File: src/rtl/mem_pkg.sv
// Shared types and parameter defaults for the mem register bank.
package mem_pkg;

  localparam int unsigned DEFAULT_WIDTH      = 16;
  localparam int unsigned DEFAULT_NUM_REGS   = 16;
  localparam int unsigned DEFAULT_NUM_INPUTS = 8;

  typedef enum logic [1:0] {
    IDLE  = 2'd0,
    WRITE = 2'd1,
    ACK   = 2'd2
  } write_state_t;

endpackage

File: src/rtl/mem_write_fsm.sv
// Write handshake controller: accept in IDLE, commit in WRITE, pulse ack in ACK.
module mem_write_fsm
  import mem_pkg::*;
(
  input  logic clk,
  input  logic reset,
  input  logic write_en,
  output logic write_rdy,
  output logic write_ack,
  output logic capture_c,
  output logic commit_c
);

  write_state_t state_q;
  write_state_t state_d;

  always_ff @(posedge clk or posedge reset) begin
    if (reset) begin
      state_q <= IDLE;
    end else begin
      state_q <= state_d;
    end
  end

  // write_en is only looked at in IDLE, so requests during a write are dropped
  always_comb begin
    state_d = state_q;
    case (state_q)
      IDLE:    if (write_en) state_d = WRITE;
      WRITE:   state_d = ACK;
      ACK:     state_d = IDLE;
      default: state_d = IDLE;
    endcase
  end

  // write_rdy/write_ack come from state only; capture_c is the one input-qualified strobe
  always_comb begin
    write_rdy = 1'b0;
    write_ack = 1'b0;
    capture_c = 1'b0;
    commit_c  = 1'b0;
    case (state_q)
      IDLE: begin
        write_rdy = 1'b1;
        capture_c = write_en;
      end
      WRITE:   commit_c  = 1'b1;
      ACK:     write_ack = 1'b1;
      default: ;
    endcase
  end

endmodule

File: src/rtl/mem.sv
// Register bank with staged write handshake and an on_off-gated registered read path.
module mem
  import mem_pkg::*;
#(
  parameter int unsigned width      = DEFAULT_WIDTH,
  parameter int unsigned num_regs   = DEFAULT_NUM_REGS,
  parameter int unsigned num_inputs = DEFAULT_NUM_INPUTS
) (
  input  logic             clk,
  input  logic             reset,
  input  logic             on_off,
  input  logic             write_en,
  input  logic [width-1:0] w_data_in [num_inputs:0],
  output logic             write_rdy,
  output logic             write_ack,
  output logic [width-1:0] r_data_out [num_inputs:0],
  output logic             on_off_vector_fu
);

  generate
    if (num_regs < num_inputs + 1) begin : g_bad_params
      $error("mem: num_regs must be at least num_inputs+1");
    end
  endgenerate

  logic capture_c;
  logic commit_c;

  // Registers above num_inputs have no write port and are constant zero, so only
  // the lane-mapped registers are built.
  logic [width-1:0] staging [num_inputs:0];
  logic [width-1:0] regs    [num_inputs:0];

  mem_write_fsm u_write_fsm (
    .clk       (clk),
    .reset     (reset),
    .write_en  (write_en),
    .write_rdy (write_rdy),
    .write_ack (write_ack),
    .capture_c (capture_c),
    .commit_c  (commit_c)
  );

  always_ff @(posedge clk or posedge reset) begin
    if (reset) begin
      for (int i = 0; i <= int'(num_inputs); i++) staging[i] <= '0;
    end else if (capture_c) begin
      staging <= w_data_in;
    end
  end

  always_ff @(posedge clk or posedge reset) begin
    if (reset) begin
      for (int i = 0; i <= int'(num_inputs); i++) regs[i] <= '0;
    end else if (commit_c) begin
      regs <= staging;
    end
  end

  // Read samples pre-commit contents on a shared edge, so new data lands a cycle later
  always_ff @(posedge clk or posedge reset) begin
    if (reset) begin
      for (int i = 0; i <= int'(num_inputs); i++) r_data_out[i] <= '0;
      on_off_vector_fu <= 1'b0;
    end else begin
      if (on_off) r_data_out <= regs;
      on_off_vector_fu <= on_off;
    end
  end

endmodule

File: config.mk
export PLATFORM = ihp-sg13g2
export DESIGN_NAME = mem
export DESIGN_NICKNAME = d
export VERILOG_FILES = /design/src/rtl/mem_pkg.sv /design/src/rtl/mem_write_fsm.sv /design/src/rtl/mem.sv
export SDC_FILE = /design/constraint.sdc
export NUM_CORES = 1
export LEC_CHECK = 0
export BUFFER_PORTS_ARGS = -buffer_cell sg13g2_buf_2
export CELL_PAD_IN_SITES_DETAIL_PLACEMENT = 2
export CELL_PAD_IN_SITES_GLOBAL_PLACEMENT = 2
export CORE_MARGIN = 35
export CORE_UTILIZATION = 44
export CTS_BUF_LIST = sg13g2_buf_4
export CTS_CLUSTER_SIZE = 7
export DETAILED_ROUTE_END_ITERATION = 10
export HOLD_SLACK_MARGIN = 0.1
export PLACE_DENSITY = 0.94
export REMOVE_ABC_BUFFERS = 1
export SLEW_MARGIN = 20
export SYNTH_ARGS = -nofsm -noshare
export SYNTH_HDL_FRONTEND = slang
export SYNTH_SLANG_ARGS = --single-unit
File: constraint.sdc
create_clock -name clk -period 11.5 [get_ports clk]
set_input_delay 1.15 -clock clk [delete_from_list [all_inputs] [get_ports clk]]
set_output_delay 1.15 -clock clk [all_outputs]
set_load 0.01 [all_outputs]
Word-level counts from Yosys, hierarchy flattened
Index checks and enable logic that the tools add are counted.
- equality and inequality tests: 3
- shifts and indexed selects: 0
- bitwise operators: 0
- div/mod/pow operators: 0
- order comparisons: 0
- $add $sub $neg: 0
- $mul: 0
- multiplexer cells: 6
- reductions and logical operators: 1
- operators with widths (cell ; number):
    two-way mux 1 bit ; 4
    case mux 2 bit (2 select lines) ; 1
    equality test 2 x 1 -> 1 bit, second input constant ; 1
    equality test 2 bit, second input constant ; 1
    zero test 2 bit ; 1
    two-way mux 2 bit ; 1
    inequality test 2 bit, second input constant ; 1
- bits in writable memories: 0
- bits of input ports: 148
- memories: 0
- output and inout bits: 147
- memory bits (read-only): 0
- logic and storage cells: 39
- register bits after elaboration: 435
- bits in latches: 0

Depth between registers and ports, before layout
- word-level depth: 2
- depth in mapped cells: 6

By module
From an unflattened synthesis, not the netlist that was laid out.
- cells, all modules: 923
- area total of the unflattened synthesis: 30892.0 um^2
- modules (own cells, without submodules) (module ; seq. area each (um^2) ; instances ; cells an instance ; area an instance (um^2)):
    mem ; 21212.2 ; 1 ; 914 ; 30732.3
    mem_write_fsm ; 98.0 ; 1 ; 9 ; 159.7

Least setup slack after synthesis
Ideal clock, no wire load.
- kind: input -> register
- start point: input port write_en
- end point: register staging[100] (netlist bit)
- cell stages on the path: 5
- setup time: 0.122 ns
- buffers on the path: 3
- arrival time: 1.652 ns
- slack: 9.727 ns
- required time: 11.378 ns
- path through: and2_2 -> buf_16 -> buf_16 -> buf_16 -> mux2_1
- cells in the longest elaborated chain, start to end: 1
- ends and longest elaborated chain (what ; line ; source):
    from (decl) ; mem.sv:12 ; input logic write_en,
    two-way mux 1 bit ; mem_write_fsm.sv:42 ; case (state_q)
    to (signal assigned) ; mem.sv:48 ; staging <= w_data_in;
    to (decl) ; mem.sv:31 ; logic [width-1:0] staging [num_inputs:0];
No other way between the ends.
A chain may end at the register's enable or synchronous reset.

==> results.py <==
metrics = {
    "outcome": {
        "status": "finished, violations left",
        "violations": "max-fanout violations",
    },
    "route": {
        "drc": 0,
        "wl_per_cell_um": 45.37,
        "route.metal4.wl_um": 334,
        "wl_metal2_mm": 37.71,
        "ant_nets": 0,
        "dr_total_vias": 9181,
        "wl_metal3_mm": 27.20,
        "avgViaCountPerCell": 6.385,
        "drt_iter0_drc": 340,
        "drt_first_pass_iters": 4,
        "wirelength_mm": 65.24,
    },
    "worst_setup_path": {
        "worst-endpoint-arrival_ps": 3250,
        "path_delay_family": "buffers and inverters",
        "critical_path_peak_fanout": 8,
        "crit_buf_inv": 10,
        "cp_cell_sequence": "buf_2 -> inv_1 -> buf_1 -> buf_1 -> buf_1 -> buf_1 -> buf_1 -> buf_1 -> buf_1 -> buf_1",
        "worstSetupPathType": "primary input to async pin",
        "crit_path_end_kind": "async pin",
        "cpPeakStageDelay_ps": 260,
        "reg2reg_to": "staging[48]",
        "crit_slowest_cell": "buf_1",
        "cpMostUsedCell": "buf_1",
        "reg2reg_slack_ps": 9200,
        "rr_startpoint": "u_write_fsm.state_q[1]",
        "worst-r2r-cell-count": 9,
        "cp.required_ps": 11760,
        "start_kind": "primary input",
        "cp.depth": 10,
    },
    "yosys": {
        "syn_avg_cell_area_um2": 33.05,
        "syn_area_um2": 30410,
        "ys_warn_count": 1,
        "yosysUniqueCellTypes": 11,
        "synth_seq_cells": 435,
        "synth_seq_area_share": 0.7009,
        "netlist_instances": 920,
    },
    "sta": {
        "tightest_slew_ps": 336.9,
        "fanout_violations": 1,
        "tns_ps": 0,
        "timing.final.crit_share": 0.2604,
        "holdWs_ps": 311.6,
        "setup_violations": 0,
        "finalCriticalPeriod_ps": 2995,
        "hold_violations": 0,
        "rsz0062_at_grt": "false",
        "report.final.slew_viol_count": 0,
        "max_freq_ghz": 0.3339,
        "slew_headroom": 0.8656,
        "finClkSkew_ps": 16.09,
    },
    "layout": {
        "final_nets": 1545,
        "final_area_um2": 34510,
        "drive_above_1_share": 0.2844,
        "n_antenna_cell": 0,
        "areaGrowthSynthToFinish_pct": 13.50,
        "layout_common_cells": "dfrbpq_1, mux2_1, buf_2",
        "final_common_cell": "dfrbpq_1",
        "fill_cells": 3662,
        "final_util": 0.5113,
    },
    "clocking": {
        "cts_buffer_depth": 3,
        "clkSinkCount": 435,
        "post_cts_resized": 0,
        "htree_num_levels": 4,
        "clk_latency_ps": 450,
        "cts_made_buffers": 92,
        "cts_tree": "built",
        "post-cts-setup-buffer-count": 0,
        "clk_pin_slew_ps": 50,
        "cts-root-buf": "buf_4",
        "cts_hold_buf": 0,
    },
    "worst_hold_path": {
        "worstHoldStart": "regs[53]",
        "hold_path.class": "register to register",
        "hold_path_end": "r_data_out[53]",
        "whs_path_depth": 1,
    },
    "global_routing": {
        "grt_pass1_wl_mm": 93.43,
        "grt_max_degree": 17,
        "grtUsageTotal": 0.07473,
        "grt_pass1_vias": 10544,
        "overflow": 0,
        "grt_antenna_before_repair": 0,
    },
    "floorplan": {
        "pin_count": 295,
        "taps": 0,
        "die_area_um2": 110800,
        "core-area_um2": 67490,
        "start_util": 0.4505,
        "die_y_um": 332.9,
        "die_x_um": 332.9,
        "row_count": 68,
    },
    "power_and_ir_drop": {
        "p_leak_uw": 2.299,
        "ir_drop_uv": 1211,
        "totalPowerFinal_uw": 4626,
        "powerDensity_nw_per_um2": 134.0,
    },
    "run": {
        "drv_cap": 0,
    },
    "placement": {
        "port_buffers": 294,
        "dpl.hpwl_mm": 51.41,
        "place_congestion": 0.5697,
        "placed_area_um2": 32860,
    },
}
[worst register-to-register path, stage by stage, from the launching register on]
cell      delay, ps
dfrbpq_1        230
nor2_2          100
and2_2          160
buf_1           210
buf_1           270
buf_1           260
buf_1           210
buf_1           230
buf_1           280
mux2_1          230
[routing by layer]
metal   track usage  up-vias  share of wire
Metal5            0        -              0
Metal2       0.1939     4512           0.58
Metal3       0.1126       32           0.42
Metal1            -     4637              -
Metal4            0        0         0.0051
[stage by stage]
| stage | worst slack, ps | instances |
|---|---|---|
| floorplan | 2830 | 872 |
| global placement | 8252 | 1303 |
| detailed placement | 8075 | 1303 |
| CTS | 8520 | 1438 |
| global route | 8409 | 1438 |
| finish | 8505 | 1438 |
[kinds of logic after synthesis]
| logic type | after synthesis | share of synthesized area |
|---|---|---|
| flip-flops | 435 | 0.7009 |
| buffers and inverters | 49 | 0.03974 |
| multiplexers | 432 | 0.2581 |
| AND/OR/NAND/NOR | 4 | 0.001313 |
[worst max path at each step]
stage | start | to | slack (ps)
2_1_floorplan | reset | on_off_vector_fu | 2830
3_3_place_gp | reset | regs[48] | 8250
3_5_place_dp | reset | staging[21] | 8070
4_1_cts | reset | regs[125] | 8520
5_1_grt | reset | regs[21] | 8410
6_report | reset | regs[125] | 8500
[Yosys cell counts (all sizes together)]
master | instances | area share
mux2 | 432 | 0.26
inv | 1 | 0.00018
buf | 48 | 0.040
nor2 | 1 | 0.00036
dfrbpq | 435 | 0.70
and2 | 1 | 0.00036
nor2b | 2 | 0.00060
[state kept, by name (all words and copies together) (netlist names)]
register	count
on_off_vector_fu	1
u_write_fsm.state_q	2
regs	144
staging	144
r_data_out	144
[power breakdown]
group / internal, uW / switching (uW)
Combinational: 476 / 327
Sequential: 2880 / 253
Clock: 322 / 365
Total: 3680 / 945
[area by class of cell]
| class | instances | area, um2 | area share |
|---|---|---|---|
| clock buffer | 97 | 1408 | 0.04080 |
| multi-input combinational | 436 | 7887 | 0.2285 |
| clock inverter | 38 | 237.7 | 0.006887 |
| sequential | 435 | 21310 | 0.6175 |
| timing repair buffer | 431 | 3661 | 0.1061 |
| inverter | 1 | 5.443 | 0.0001577 |
Power figures use the tool's default switching activity.
